**src/rtl/dmem_arbiter_pkg.sv**
```systemverilog
// Shared types for the data-memory arbiter: FSM states and read-return ownership.
// No logic of its own; imported by the arbiter and its round-robin picker.
package dmem_arbiter_pkg;

    typedef enum logic [1:0] {
        ARB     = 2'd0,
        HLOCK   = 2'd1,
        RELEASE = 2'd2
    } arb_state;

    typedef enum logic {
        OWN_CORE = 1'b0,
        OWN_HOST = 1'b1
    } mem_owner;

    function automatic mem_owner other_side(input mem_owner o);
        return (o == OWN_CORE) ? OWN_HOST : OWN_CORE;
    endfunction

endpackage

```
**src/rtl/dmem_rr_pick.sv**
```systemverilog
// Two-way round-robin picker: one-hot grant from two requests and a priority pointer.
// Purely combinational; a lone request always wins and leaves priority with the idle side.
module dmem_rr_pick
    import dmem_arbiter_pkg::*;
(
    input  logic c_req,
    input  logic h_req,
    input  logic prio,
    output logic c_pick,
    output logic h_pick,
    output logic prio_nxt
);

    always_comb begin
        c_pick   = 1'b0;
        h_pick   = 1'b0;
        prio_nxt = prio;
        if (c_req && h_req) begin
            if (prio == OWN_CORE) c_pick = 1'b1;
            else                  h_pick = 1'b1;
            prio_nxt = other_side(mem_owner'(prio));
        end else if (c_req) begin
            c_pick   = 1'b1;
            prio_nxt = OWN_HOST;
        end else if (h_req) begin
            h_pick   = 1'b1;
            prio_nxt = OWN_CORE;
        end
    end

endmodule

```
**src/rtl/dmem_arbiter.sv**
```systemverilog
// Shares the single-port data memory between core and host; grant and memory command same cycle.
// Read data returns one cycle after grant; an ungranted requester must hold its request.
module dmem_arbiter
    import dmem_arbiter_pkg::*;
#(
    parameter int AW       = 8,
    parameter int DW       = 8,
    parameter int LOCK_MAX = 16
) (
    input  logic          clk,
    input  logic          rst_n,
    input  logic          c_req,
    input  logic          c_we,
    input  logic [AW-1:0] c_addr,
    input  logic [DW-1:0] c_wdata,
    output logic          c_gnt,
    output logic          c_rvalid,
    output logic [DW-1:0] c_rdata,
    input  logic          h_req,
    input  logic          h_we,
    input  logic [AW-1:0] h_addr,
    input  logic [DW-1:0] h_wdata,
    input  logic          h_lock,
    output logic          h_gnt,
    output logic          h_rvalid,
    output logic [DW-1:0] h_rdata,
    output logic          m_loadEn,
    output logic          m_storEn,
    output logic [AW-1:0] m_addr,
    output logic [DW-1:0] m_storData,
    input  logic [DW-1:0] m_loadData,
    output logic          lock_active
);

    localparam int CW = $clog2(LOCK_MAX + 1);

    arb_state      state;
    mem_owner      prio;
    logic [CW-1:0] lock_cnt;
    logic [DW-1:0] c_rdata_q;
    logic [DW-1:0] h_rdata_q;
    logic          pick_c;
    logic          pick_h;
    logic          prio_rr;

    dmem_rr_pick u_pick (
        .c_req    (c_req),
        .h_req    (h_req),
        .prio     (prio),
        .c_pick   (pick_c),
        .h_pick   (pick_h),
        .prio_nxt (prio_rr)
    );

    always_comb begin
        c_gnt = 1'b0;
        h_gnt = 1'b0;
        case (state)
            ARB: begin
                c_gnt = pick_c;
                h_gnt = pick_h;
            end
            HLOCK: h_gnt = h_req;
            RELEASE: begin
                c_gnt = c_req;
                h_gnt = h_req & ~c_req;
            end
            default: ;
        endcase
    end

    always_comb begin
        m_storEn   = (c_gnt & c_we) | (h_gnt & h_we);
        m_loadEn   = (c_gnt & ~c_we) | (h_gnt & ~h_we);
        m_addr     = c_gnt ? c_addr  : (h_gnt ? h_addr  : '0);
        m_storData = c_gnt ? c_wdata : (h_gnt ? h_wdata : '0);
    end

    // Memory data is live during the return cycle, so bypass the holding register then.
    assign c_rdata = c_rvalid ? m_loadData : c_rdata_q;
    assign h_rdata = h_rvalid ? m_loadData : h_rdata_q;

    always_ff @(posedge clk or negedge rst_n) begin
        if (!rst_n) begin
            state       <= ARB;
            prio        <= OWN_CORE;
            lock_cnt    <= '0;
            lock_active <= 1'b0;
            c_rvalid    <= 1'b0;
            h_rvalid    <= 1'b0;
            c_rdata_q   <= '0;
            h_rdata_q   <= '0;
        end else begin
            c_rvalid <= c_gnt & ~c_we;
            h_rvalid <= h_gnt & ~h_we;
            if (c_rvalid) c_rdata_q <= m_loadData;
            if (h_rvalid) h_rdata_q <= m_loadData;

            case (state)
                ARB: begin
                    prio <= mem_owner'(prio_rr);
                    if (h_gnt && h_lock) begin
                        state       <= HLOCK;
                        lock_cnt    <= CW'(1);
                        lock_active <= 1'b1;
                    end
                end
                HLOCK: begin
                    if (!h_lock) begin
                        state       <= ARB;
                        prio        <= OWN_CORE;
                        lock_cnt    <= '0;
                        lock_active <= 1'b0;
                    end else if (lock_cnt == CW'(LOCK_MAX - 1)) begin
                        // The cycle that would make LOCK_MAX host cycles is the last one.
                        state       <= RELEASE;
                        lock_cnt    <= '0;
                        lock_active <= 1'b0;
                    end else begin
                        lock_cnt <= lock_cnt + CW'(1);
                    end
                end
                RELEASE: begin
                    state <= ARB;
                    prio  <= c_gnt ? OWN_HOST : OWN_CORE;
                end
                default: state <= ARB;
            endcase
        end
    end

endmodule

```
**config.mk**
```make
export PLATFORM = ihp-sg13g2
export DESIGN_NAME = dmem_arbiter
export DESIGN_NICKNAME = d
export VERILOG_FILES = /design/src/rtl/dmem_arbiter_pkg.sv /design/src/rtl/dmem_rr_pick.sv /design/src/rtl/dmem_arbiter.sv
export SDC_FILE = /design/constraint.sdc
export NUM_CORES = 1
export LEC_CHECK = 0
export ABC_AREA = 1
export BUFFER_PORTS_ARGS = -buffer_cell sg13g2_buf_2
export CORE_MARGIN = 20
export CORE_UTILIZATION = 49
export DETAILED_ROUTE_END_ITERATION = 6
export GPL_TIMING_DRIVEN = 1
export PLACE_DENSITY = 0.87
export SKIP_CTS_REPAIR_TIMING = 1
export SYNTH_ARGS = -nofsm -noshare
export SYNTH_HDL_FRONTEND = slang
export SYNTH_SLANG_ARGS = --single-unit
export TNS_END_PERCENT = 20
```
**constraint.sdc**
```tcl
create_clock -name clk -period 1.31 [get_ports clk]
set_input_delay 0.1965 -clock clk [delete_from_list [all_inputs] [get_ports clk]]
set_output_delay 0.1965 -clock clk [all_outputs]
set_load 0.02 [all_outputs]
```
==> PnR_summary.wiki, run 1 <==
{| class="wikitable"
! Metric !! Value
|-
| Startpoint of the most critical setup path || state[1]
|-
| Period Utilization, post-route || 0.9657
|-
| Leading post-synthesis cells by cell area || sg13g2_dfrbpq_1 54%, sg13g2_mux2_1 12%, sg13g2_nand2_1 9.1%
|-
| N_taps || 0
|-
| Setup Total Neg Slack || 0 ns
|-
| Worst hold path startpoint || h_we
|-
| Total of fill cells in the finished design || 239
|-
| Reg-to-reg setup timing slack || 0.39 ns
|-
| Sort of element at the start of the critical path || register
|-
| Final RePlAce weighted congestion || 0.6354
|-
| Buffer cell driving the clock tree root || sg13g2_buf_4
|-
| Smallest setup slack after layout || 0.04491 ns
|-
| Required arrival time at the worst endpoint || 1.11 ns
|-
| Nets in the synthesized netlist || 201
|-
| Terminating pin of the worst hold path || h_rvalid
|-
| Worst Reg-to-Reg Cells || 6
|-
| Die boundary height || 111.0 um
|-
| Global Route Usage Sum || 0.06982
|-
| Cell taking the most area after synthesis || sg13g2_dfrbpq_1
|-
| Proportion of netlist area held by the largest area contributor || 0.5360
|-
| Row Count || 18
|-
| Final standard cell utilization of the core || 0.7237
|-
| Total placed cells including tap cells || 245
|-
| Maxcap violations || 0
|-
| Worst path most repeated cell || sg13g2_buf_2
|-
| Post-layout nets || 304
|-
| Total Power Consumption || 3.229 mW
|-
| Clock tree sinks || 27
|-
| Crit-path max cell delay || 0.22 ns
|-
| Routed WL || 6320 um
|-
| Most frequent cell after synthesis || sg13g2_nand2_1
|-
| Pre-CTS setup slack || 0.1179 ns
|-
| Average cell area after synthesis || 16.02 um^2
|-
| Series of cell instances along the critical path || inv_4, nand3_1, buf_1, nand2_2, buf_2, o21ai_1, buf_2
|-
| Worst clock skew || 0.003259 ns
|-
| CTS tree || built
|-
| Run status || complete, no violations
|-
| Number of buffers added by the clock tree synthesis step || 5
|-
| Setup repair after global routing missed its margin || yes
|-
| Area of the multi-input gates || 959.8 um^2
|-
| Per-cell via count in the routed design || 5.125
|-
| Leakage power figure || 107.3 nW
|-
| Antenna-violating nets left || 0
|-
| WS Path Type || register to output pin
|-
| Ratio of cells with drive above 1 in the final layout || 0.4219
|-
| Worst IR Drop VDD || 10.50 mV
|-
| Hold crit path type || primary input to register
|-
| Count of buffers inserted at the top-level ports || 85
|-
| Finished layout cell area || 3475 um^2
|-
| Seq/Total Area, Yosys || 0.5360
|-
| Antenna violations before repair || 0
|-
| Max-fanout violation count || 0
|-
| Peak fanout along the critical path || 6
|-
| Sum of Metal4 wire segment lengths after detailed routing || 147 um
|-
| Number of global-route vias before repair || 1325
|-
| Max stage delay cell, worst path || sg13g2_dfrbpq_2
|-
| Floorplan core area || 4801 um^2
|-
| DR top layer || Metal4
|-
| Final number of hold-violating endpoints || 0
|-
| Count of pins on the block boundary || 86
|-
| Minimum period implied by the final worst setup slack || 1.265 ns
|-
| N_diodes || 0
|-
| Number of distinct library cell variants in the gate-level netlist after synthesis || 15
|-
| Number of warning messages in the yosys log || 1
|-
| Worst-case clock buffer depth || 2
|-
| Number of instances in the synthesized netlist || 154
|-
| Max_slew headroom || 0.9017
|-
| WL/cell || 24.69 um
|-
| Worst r2r dst || lock_active
|-
| Die extent in x || 111.0 um
|-
| Worst Setup End Kind || output pin
|-
| WHS Path Cells || 2
|-
| Count of TritonRoute iterations in the first routing pass || 4
|-
| Critical register-to-register path startpoint || lock_cnt[0]
|-
| Most instantiated flip-flop cell in the synthesis netlist || sg13g2_dfrbpq_1
|-
| Instance area at placement || 3279 um^2
|-
| # setup viols final || 0
|-
| Detail Placement HPWL || 5350 um
|-
| Metal3 Routed Length || 2812 um
|-
| Detailed Route Iter0 Violations || 91
|-
| Area grow syn2layout || 40.81%
|-
| CP Data Arrival Time || 1.07 ns
|-
| Pin count of the biggest net entering global routing || 9
|-
| Clock insertion delay at the later pin of the skew report || 0.19 ns
|-
| Number of levels the H-tree was split into || 2
|-
| Non-filler cells in the finished layout || 256
|-
| Final-layout worst hold slack || 0.1313 ns
|-
| Slew at the pin closest to its max-slew limit || 0.2465 ns
|-
| Wire length of the first global-routing pass || 9180 um
|-
| Number of design rule violations left after detail routing || 0
|-
| Register Area || 1326 um^2
|-
| Number of flip-flops and latches in the synthesized netlist || 27
|-
| Post-route Metal2 wirelength || 3360 um
|-
| Final Slew Violations || 0
|-
| Initial Util || 0.5140
|-
| Synth top cells by count || 31 x sg13g2_nand2_1, 28 x sg13g2_inv_1, 27 x sg13g2_dfrbpq_1
|-
| Cell Area, Synth || 2468 um^2
|-
| Power per unit of standard cell area || 929.3 nW/um^2
|-
| Remaining global-route overflow || 0
|-
| Register clock-pin slew on the reported worst setup and hold paths || 0.05 ns
|-
| Vias || 1312
|-
| Die Area || 12310 um^2
|-
| Top achievable clock speed || 790.5 MHz
|}
area by class of cell:
| cell class | count | share of cell area |
|---|---|---|
| clock inverters | 1 | 0.001567 |
| clock buffers | 5 | 0.02089 |
| flip-flops and latches | 27 | 0.3817 |
| repair buffers | 100 | 0.2715 |
| multi-input cells | 94 | 0.2762 |
| inverters | 29 | 0.04804 |
how the worst max path moves through the flow:
stage                      to  slack, ns  cells past startpoint
finish              m_addr[3]       0.04                      7
global placement     m_loadEn       0.19                      8
detailed placement   m_loadEn       0.12                      8
CTS                  m_loadEn      -0.07                      8
global route        m_addr[3]      -0.04                      9
floorplan           m_addr[5]       0.33                      6
cells in the final DEF, fill, tap and decap left out:
cell             Yosys  routed
sg13g2_dfrbpq_2      0       2
sg13g2_o21ai_1      22      22
sg13g2_inv_4         1       1
sg13g2_buf_2         2      85
sg13g2_dfrbpq_1     27      25
sg13g2_nor2_1        8       7
sg13g2_nor2_2        0       1
sg13g2_buf_4         0       7
sg13g2_a21oi_1       2       2
sg13g2_a22oi_1       1       1
sg13g2_mux2_1       16      16
sg13g2_nand3_1       6       6
sg13g2_xnor2_1       2       2
sg13g2_nand2_2       5       7
sg13g2_or2_1         1       1
sg13g2_buf_8         0       3
sg13g2_inv_2         0       2
sg13g2_nand2_1      31      29
sg13g2_inv_1        28      27
sg13g2_buf_1         2      10
where the power goes:
group	total, mW	internal (mW)	switching, mW
combinational	1.30	0.566	0.731
sequential	1.63	1.55	0.0798
clock	0.304	0.143	0.161
state kept, by name (all words and copies together), names as in the netlist:
signal	flops
h_rdata_q	8
c_rdata_q	8
c_rvalid	1
h_rvalid	1
lock_cnt	5
prio	1
lock_active	1
state	2
cell families (layout without fill, tap and decap cells):
family | count (synthesis) | after routing | share of synthesized area
mux | 16 | 16 | 0.1176
flops | 27 | 27 | 0.5360
xor+xnor | 2 | 2 | 0.01176
simple gates | 51 | 51 | 0.1625
compound gates | 25 | 25 | 0.09263
buf+inv | 33 | 135 | 0.07941
layer usage:
metal / vias to the layer above / global-route usage
Metal2: 568 / 0.1751
Metal4: 0 / 0
Metal3: 32 / 0.1123
Metal5: - / 0
Metal1: 712 / -
critical path: cells and delay by family, from the launching register on:
kind | cells | cell delay, ns
flip-flops | 1 | 0.22
AND/OR/NAND/NOR | 2 | 0.13
buffers and inverters | 4 | 0.39
AO/OA/AOI/OAI | 1 | 0.12
(Power assumes the default switching activity.)
==> run 2, diff against run 1 <==
--- a/config.mk
+++ b/config.mk
@@ -7,11 +7,10 @@
 export LEC_CHECK = 0
 export ABC_AREA = 1
 export BUFFER_PORTS_ARGS = -buffer_cell sg13g2_buf_2
-export CORE_MARGIN = 20
-export CORE_UTILIZATION = 49
+export CORE_UTILIZATION = 40
 export DETAILED_ROUTE_END_ITERATION = 6
 export GPL_TIMING_DRIVEN = 1
-export PLACE_DENSITY = 0.87
+export PLACE_DENSITY = 0.73
 export SKIP_CTS_REPAIR_TIMING = 1
 export SYNTH_ARGS = -nofsm -noshare
 export SYNTH_HDL_FRONTEND = slang
==> PnR_summary.wiki, run 2 (same netlist as run 1, synthesis figures left out) <==
{| class="wikitable"
! Metric !! Value
|-
| Run status || complete, no violations
|-
| N_taps || 0 (unchanged)
|-
| Floorplan core area || 5915 um^2 (+23%)
|-
| Detail Placement HPWL || 5028 um (-6.0%)
|-
| Die extent in x || 113.5 um (+2.3%)
|-
| Number of buffers added by the clock tree synthesis step || 5 (unchanged)
|-
| Row Count || 20 (+2)
|-
| Period Utilization, post-route || 0.9302 (-0.03548)
|-
| Antenna-violating nets left || 0 (unchanged)
|-
| Worst Setup End Kind || output pin
|-
| WHS Path Cells || 2 (unchanged)
|-
| Final RePlAce weighted congestion || 0.6068 (-4.5%)
|-
| Number of design rule violations left after detail routing || 0 (unchanged)
|-
| Worst-case clock buffer depth || 2 (unchanged)
|-
| Vias || 1282 (-2.3%)
|-
| Clock tree sinks || 27 (unchanged)
|-
| Total Power Consumption || 3.175 mW (-1.7%)
|-
| Number of levels the H-tree was split into || 2 (unchanged)
|-
| Antenna violations before repair || 0 (unchanged)
|-
| Area grow syn2layout || 39.56%
|-
| Power per unit of standard cell area || 921.9 nW/um^2 (-0.80%)
|-
| Count of TritonRoute iterations in the first routing pass || 4 (unchanged)
|-
| Remaining global-route overflow || 0 (unchanged)
|-
| Most common cell after layout, fill and taps aside || sg13g2_buf_2
|-
| Routed WL || 5856 um (-7.3%)
|-
| Required arrival time at the worst endpoint || 1.11 ns (about the same)
|-
| Initial Util || 0.4172 (-0.09681)
|-
| Max stage delay cell, worst path || sg13g2_dfrbpq_2
|-
| Total placed cells including tap cells || 248 (+1.2%)
|-
| Setup Total Neg Slack || 0 ns (unchanged)
|-
| Total of fill cells in the finished design || 333 (+39%)
|-
| Final Slew Violations || 0 (unchanged)
|-
| Per-cell via count in the routed design || 4.969 (-3.0%)
|-
| Sequential group share of total power || 0.513 (+0.009)
|-
| Setup repair after global routing missed its margin || no
|-
| Top achievable clock speed || 820.6 MHz (+3.8%)
|-
| Max_slew headroom || 0.9057 (+0.004032)
|-
| Die Area || 12890 um^2 (+4.7%)
|-
| Hold crit path type || primary input to register
|-
| WS Path Type || register to output pin
|-
| Worst IR Drop VDD || 5.393 mV (-49%)
|-
| Final number of hold-violating endpoints || 0 (unchanged)
|-
| N_diodes || 0 (unchanged)
|-
| Post-layout nets || 306 (+0.66%)
|-
| Most frequent cells in the layout || 88 x sg13g2_buf_2, 30 x sg13g2_nand2_1, 29 x sg13g2_inv_1
|-
| Peak fanout along the critical path || 8 (+2)
|-
| Net switching fraction of the power || 0.2969 (-0.003773)
|-
| Part of the power in the clock network || 0.096 (+0.002)
|-
| # setup viols final || 0 (unchanged)
|-
| Biggest registers after layout || c_rdata_q x8, h_rdata_q x8, lock_cnt x5
|-
| Pin count of the biggest net entering global routing || 9 (unchanged)
|-
| Internal Dissipation || 2.232 mW (-1.2%)
|-
| Worst clock skew || 0.003481 ns (+0.0002224 ns)
|-
| Final-layout worst hold slack || 0.1262 ns (-0.005135 ns)
|-
| Crit-path max cell delay || 0.21 ns (about the same)
|-
| Clock insertion delay at the later pin of the skew report || 0.20 ns (about the same)
|-
| Series of cell instances along the critical path || inv_4, nand3_1, nand2_2, buf_4, buf_1, o21ai_1, buf_2
|-
| Dominant delay contributor by cell family on the critical path || buffers and inverters
|-
| CTS tree || built
|-
| CP Data Arrival Time || 1.02 ns (-0.05 ns)
|-
| Number of global-route vias before repair || 1328 (+0.23%)
|-
| WL/cell || 22.70 um (-8.1%)
|-
| Slew at the pin closest to its max-slew limit || 0.2364 ns (-0.01011 ns)
|-
| Sort of element at the start of the critical path || register
|-
| Wire length of the first global-routing pass || 8812 um (-4.0%)
|-
| NetSw || 0.9427 mW (-2.9%)
|-
| Detailed Route Iter0 Violations || 36 (-60%)
|-
| Die boundary height || 113.5 um (+2.3%)
|-
| Minimum period implied by the final worst setup slack || 1.219 ns (-0.04648 ns)
|-
| Count of pins on the block boundary || 86 (unchanged)
|-
| Maxcap violations || 0 (unchanged)
|-
| Register clock-pin slew on the reported worst setup and hold paths || 0.05 ns (about the same)
|-
| Ratio of cells with drive above 1 in the final layout || 0.4031 (-0.01877)
|-
| Non-filler cells in the finished layout || 258 (+0.78%)
|-
| Global Route Usage Sum || 0.06318 (-0.006641)
|-
| Buffer and inverter count on the worst path || 4 (unchanged)
|-
| Max-fanout violation count || 0 (unchanged)
|-
| Leakage power figure || 174.9 nW (+63%)
|-
| Critical Path Stages || 7 (unchanged)
|-
| Combinational Power Share || 0.391 (-0.011)
|-
| Count of buffers inserted at the top-level ports || 85 (unchanged)
|-
| Buffer cell driving the clock tree root || sg13g2_buf_4
|-
| Worst Reg-to-Reg Cells || 9 (+3)
|}
[run 2: cell types whose count changed in the layout (fill, tap and decap cells not counted), sizes merged]
cell and change:
buf +2
[run 2: worst paths after layout]
| path | from | endpoint | slack, ns |
|---|---|---|---|
| hold reg to reg | lock_active | lock_active | 0.30 |
| max in group asynchronous | rst_n | c_rdata_q[5] | 0.81 |
| setup / recovery | state[1] | m_addr[0] | 0.09 |
| setup reg to reg | state[1] | lock_cnt[1] | 0.31 |
| hold / removal | h_we | h_rvalid | 0.13 |
| min in group asynchronous | rst_n | lock_active | 0.22 |
[run 2: worst register-to-register path, stage by stage (launching register included)]
cell and delay (ns):
sg13g2_dfrbpq_2 0.21, sg13g2_inv_4 0.04, sg13g2_nand3_1 0.12, sg13g2_nand2_2 0.11
sg13g2_buf_2 0.11, sg13g2_nand2_2 0.05, sg13g2_nand2_2 0.05, sg13g2_nand2_2 0.09
sg13g2_nand2_1 0.05, sg13g2_o21ai_1 0.05
[run 2: per-layer routing]
metal   wire length [um]  GRT usage  vias to the layer above
Metal4                45          0                        0
Metal2              3176     0.1583                      555
Metal5                 0          0                        -
Metal3              2635     0.1011                       14
Metal1                 -          -                      713
[run 2: metrics by stage]
stage | utilization | worst slack (ns) | area, um^2
after floorplan | - | 0.3348 | 2468
after global placement | 0.5580 | 0.2215 | 3300
after detailed placement | 0.5580 | 0.1814 | 3300
after CTS | 0.5712 | -0.02760 | 3378
after global routing | 0.5822 | 0.004779 | 3444
final | 0.5822 | 0.09139 | 3444
[run 2: cell type report]
class,count,area [um^2],area share
multi-input cells,94,952.6,0.2766
clock inverters,1,5.443,0.001581
clock buffers,5,72.58,0.02107
repair buffers,102,923.5,0.2682
flip-flops and latches,27,1326,0.3851
inverters,29,163.3,0.04742
[run 2: power by group through the flow]
stage	clock, mW	combinational (mW)	sequential, mW
CTS	0.314	1.22	1.63
global route	0.348	1.37	1.65
floorplan	0	0.709	1.63
finish	0.304	1.24	1.63
global placement	0	1.19	1.64
detailed placement	0	1.21	1.64
==> run 3, diff against run 2 <==
--- a/config.mk
+++ b/config.mk
@@ -6,12 +6,14 @@
 export NUM_CORES = 1
 export LEC_CHECK = 0
 export ABC_AREA = 1
-export BUFFER_PORTS_ARGS = -buffer_cell sg13g2_buf_2
+export BUFFER_PORTS_ARGS = -buffer_cell sg13g2_buf_4
+export CORE_ASPECT_RATIO = 0.8
 export CORE_UTILIZATION = 40
 export DETAILED_ROUTE_END_ITERATION = 6
 export GPL_TIMING_DRIVEN = 1
 export PLACE_DENSITY = 0.73
 export SKIP_CTS_REPAIR_TIMING = 1
+export SLEW_MARGIN = 15
 export SYNTH_ARGS = -nofsm -noshare
 export SYNTH_HDL_FRONTEND = slang
 export SYNTH_SLANG_ARGS = --single-unit
==> PnR_summary.wiki, run 3 (same netlist as run 1, synthesis figures left out) <==
{| class="wikitable"
! Metric !! Value
|-
| Clock tree sinks || 27 (unchanged)
|-
| Power per unit of standard cell area || 874.6 nW/um^2 (-5.1%)
|-
| Combinational Power Share || 0.453 (+0.062)
|-
| Sequential group share of total power || 0.461 (-0.052)
|-
| Slew at the pin closest to its max-slew limit || 0.2296 ns (-0.006820 ns)
|-
| Leakage power figure || 153.6 nW (-12%)
|-
| Metal4 Use GR || 0 (unchanged)
|-
| Pre-CTS setup slack || 0.1564 ns (-0.02504 ns)
|-
| Required arrival time at the worst endpoint || 1.38 ns (+0.27 ns)
|-
| Critical register-to-register path startpoint || state[0]
|-
| Max-fanout violation count || 0 (unchanged)
|-
| Hold crit path type || primary input to register
|-
| Count of TritonRoute iterations in the first routing pass || 4 (unchanged)
|-
| Register clock-pin slew on the reported worst setup and hold paths || 0.05 ns (about the same)
|-
| Detailed Route Iter0 Violations || 65 (+81%)
|-
| N_diodes || 0 (unchanged)
|-
| Top achievable clock speed || 770.6 MHz (-6.1%)
|-
| Reg-to-reg setup timing slack || 0.01 ns (-0.30 ns)
|-
| GRT busiest layer || Metal2
|-
| Pin count of the biggest net entering global routing || 9 (unchanged)
|-
| Sum of Metal4 wire segment lengths after detailed routing || 62 um (+38%)
|-
| Register Area || 1326 um^2 (unchanged)
|-
| Setup repair after global routing missed its margin || yes
|-
| Worst Reg-to-Reg Cells || 14 (+5)
|-
| Post-route Metal2 wirelength || 3014 um (-5.1%)
|-
| Worst-case clock buffer depth || 2 (unchanged)
|-
| Most frequent cells in the layout || 90 x sg13g2_buf_4, 28 x sg13g2_nand2_1, 26 x sg13g2_inv_1
|-
| Count of buffers inserted at the top-level ports || 85 (unchanged)
|-
| Count of pins on the block boundary || 86 (unchanged)
|-
| Peak fanout along the critical path || 5 (-3)
|-
| Post-layout nets || 318 (+3.9%)
|-
| Per-cell via count in the routed design || 4.844 (-2.5%)
|-
| Initial Util || 0.4151 (-0.002037)
|-
| Buffer cell driving the clock tree root || sg13g2_buf_4
|-
| Maxcap violations || 0 (unchanged)
|-
| Ratio of cells with drive above 1 in the final layout || 0.4074 (+0.004307)
|-
| Vias || 1308 (+2.0%)
|-
| Max stage delay cell, worst path || sg13g2_dfrbpq_2
|-
| Worst path most repeated cell || sg13g2_buf_1
|-
| Finished layout cell area || 4052 um^2 (+18%)
|-
| Metal3 Routed Length || 3380 um (+28%)
|-
| Worst clock skew || 0.005568 ns (+0.002086 ns)
|-
| Worst Setup End Kind || register
|-
| Setup Total Neg Slack || 0 ns (unchanged)
|-
| Die extent in x || 122.8 um (+8.2%)
|-
| Number of levels the H-tree was split into || 2 (unchanged)
|-
| Number of global-route vias before repair || 1345 (+1.3%)
|-
| Die boundary height || 105.3 um (-7.3%)
|-
| Run status || complete, no violations
|-
| Die Area || 12930 um^2 (+0.27%)
|-
| Most common cell after layout, fill and taps aside || sg13g2_buf_4
|-
| WS Path Type || register to register
|-
| Sort of element at the start of the critical path || register
|-
| Final RePlAce weighted congestion || 0.6352 (+4.7%)
|-
| WHS Path Cells || 2 (unchanged)
|-
| Worst r2r dst || prio
|-
| Final number of hold-violating endpoints || 0 (unchanged)
|-
| NetSw || 1.016 mW (+7.8%)
|-
| Internal Dissipation || 2.527 mW (+13%)
|-
| Dominant delay contributor by cell family on the critical path || buffers and inverters
|-
| Biggest registers after layout || c_rdata_q x8, h_rdata_q x8, lock_cnt x5
|-
| Max_slew headroom || 0.9084 (+0.002720)
|-
| Smallest setup slack after layout || 0.01225 ns (-0.07915 ns)
|-
| Part of the power in the clock network || 0.086 (-0.010)
|-
| Final Slew Violations || 0 (unchanged)
|-
| Final standard cell utilization of the core || 0.6816 (+0.09942)
|-
| Area grow syn2layout || 64.19%
|-
| Wire length of the first global-routing pass || 9280 um (+5.3%)
|-
| Antenna-violating nets left || 0 (unchanged)
|-
| CTS tree || built
|-
| Period Utilization, post-route || 0.9907 (+0.06042)
|-
| Antenna violations before repair || 0 (unchanged)
|-
| Crit-path max cell delay || 0.22 ns (about the same)
|-
| Net switching fraction of the power || 0.2867 (-0.01020)
|-
| Clock insertion delay at the later pin of the skew report || 0.20 ns (about the same)
|-
| CP Data Arrival Time || 1.37 ns (+0.35 ns)
|-
| N_taps || 0 (unchanged)
|-
| Remaining global-route overflow || 0 (unchanged)
|-
| Global Route Usage Sum || 0.06759 (+0.004412)
|-
| # setup viols final || 0 (unchanged)
|-
| Detail Placement HPWL || 5374 um (+6.9%)
|-
| Routing usage on Metal3 || 0.1242 (+0.02314)
|-
| Number of design rule violations left after detail routing || 0 (unchanged)
|-
| Worst IR Drop VDD || 4.061 mV (-25%)
|-
| Routed WL || 6457 um (+10%)
|-
| Row Count || 18 (-10%)
|-
| Instance area at placement || 3750 um^2 (+14%)
|-
| Number of buffers added by the clock tree synthesis step || 5 (unchanged)
|-
| Floorplan core area || 5944 um^2 (+0.49%)
|-
| WL/cell || 23.91 um (+5.4%)
|-
| Metal2 GRT Util || 0.1494 (-0.008934)
|-
| Total of fill cells in the finished design || 292 (-12%)
|-
| Minimum period implied by the final worst setup slack || 1.298 ns (+0.07915 ns)
|-
| Buffer and inverter count on the worst path || 12 (+8)
|-
| Series of cell instances along the critical path || buf_1, buf_1, buf_1, buf_1, buf_1, buf_1, buf_1, buf_1, buf_1, buf_1, buf_1, buf_1, a22oi_1, o21ai_1
|-
| Worst hold path startpoint || h_we
|-
| Total Power Consumption || 3.544 mW (+12%)
|-
| Area of the multi-input gates || 963.4 um^2 (+1.1%)
|-
| Terminating pin of the worst hold path || h_rvalid
|}
-- run 3: power groups by stage --
stage	clock (mW)	combinational, mW	sequential (mW)
final	0.304	1.61	1.63
after global routing	0.341	1.74	1.66
after CTS	0.315	1.45	1.63
after detailed placement	0	1.44	1.65
after global placement	0	1.43	1.64
after floorplan	0	0.709	1.63
-- run 3: final cells by class --
| type | instances | share of cell area |
|---|---|---|
| timing repair buffer | 114 | 0.3730 |
| sequential | 27 | 0.3274 |
| multi-input combinational | 94 | 0.2378 |
| inverter | 29 | 0.04254 |
| clock buffer | 5 | 0.01791 |
| clock inverter | 1 | 0.001343 |
-- run 3: how the worst max path moves through the flow --
| stage | start | endpoint | slack [ns] | depth (start not counted) |
|---|---|---|---|---|
| 2_1_floorplan | state[1] | m_addr[5] | 0.33 | 6 |
| 3_3_place_gp | h_req | m_addr[5] | 0.18 | 7 |
| 3_5_place_dp | h_req | m_storData[5] | 0.16 | 7 |
| 4_1_cts | state[1] | m_storData[5] | -0.04 | 7 |
| 5_1_grt | state[0] | prio | -0.05 | 14 |
| 6_report | state[0] | prio | 0.01 | 14 |
-- run 3: through the flow --
| stage | hold slack, ns | std cells |
|---|---|---|
| 2_1_floorplan | 0.2591 | 154 |
| 3_3_place_gp | 0.2805 | 244 |
| 3_5_place_dp | 0.2876 | 244 |
| 4_1_cts | 0.1348 | 250 |
| 5_1_grt | 0.1231 | 270 |
| 6_report | 0.1303 | 270 |
-- run 3: metal layers --
metal / vias up / part of all wire
Metal1: 743 / -
Metal2: 551 / 0.47
Metal3: 14 / 0.52
Metal4: 0 / 0.0096
Metal5: - / 0
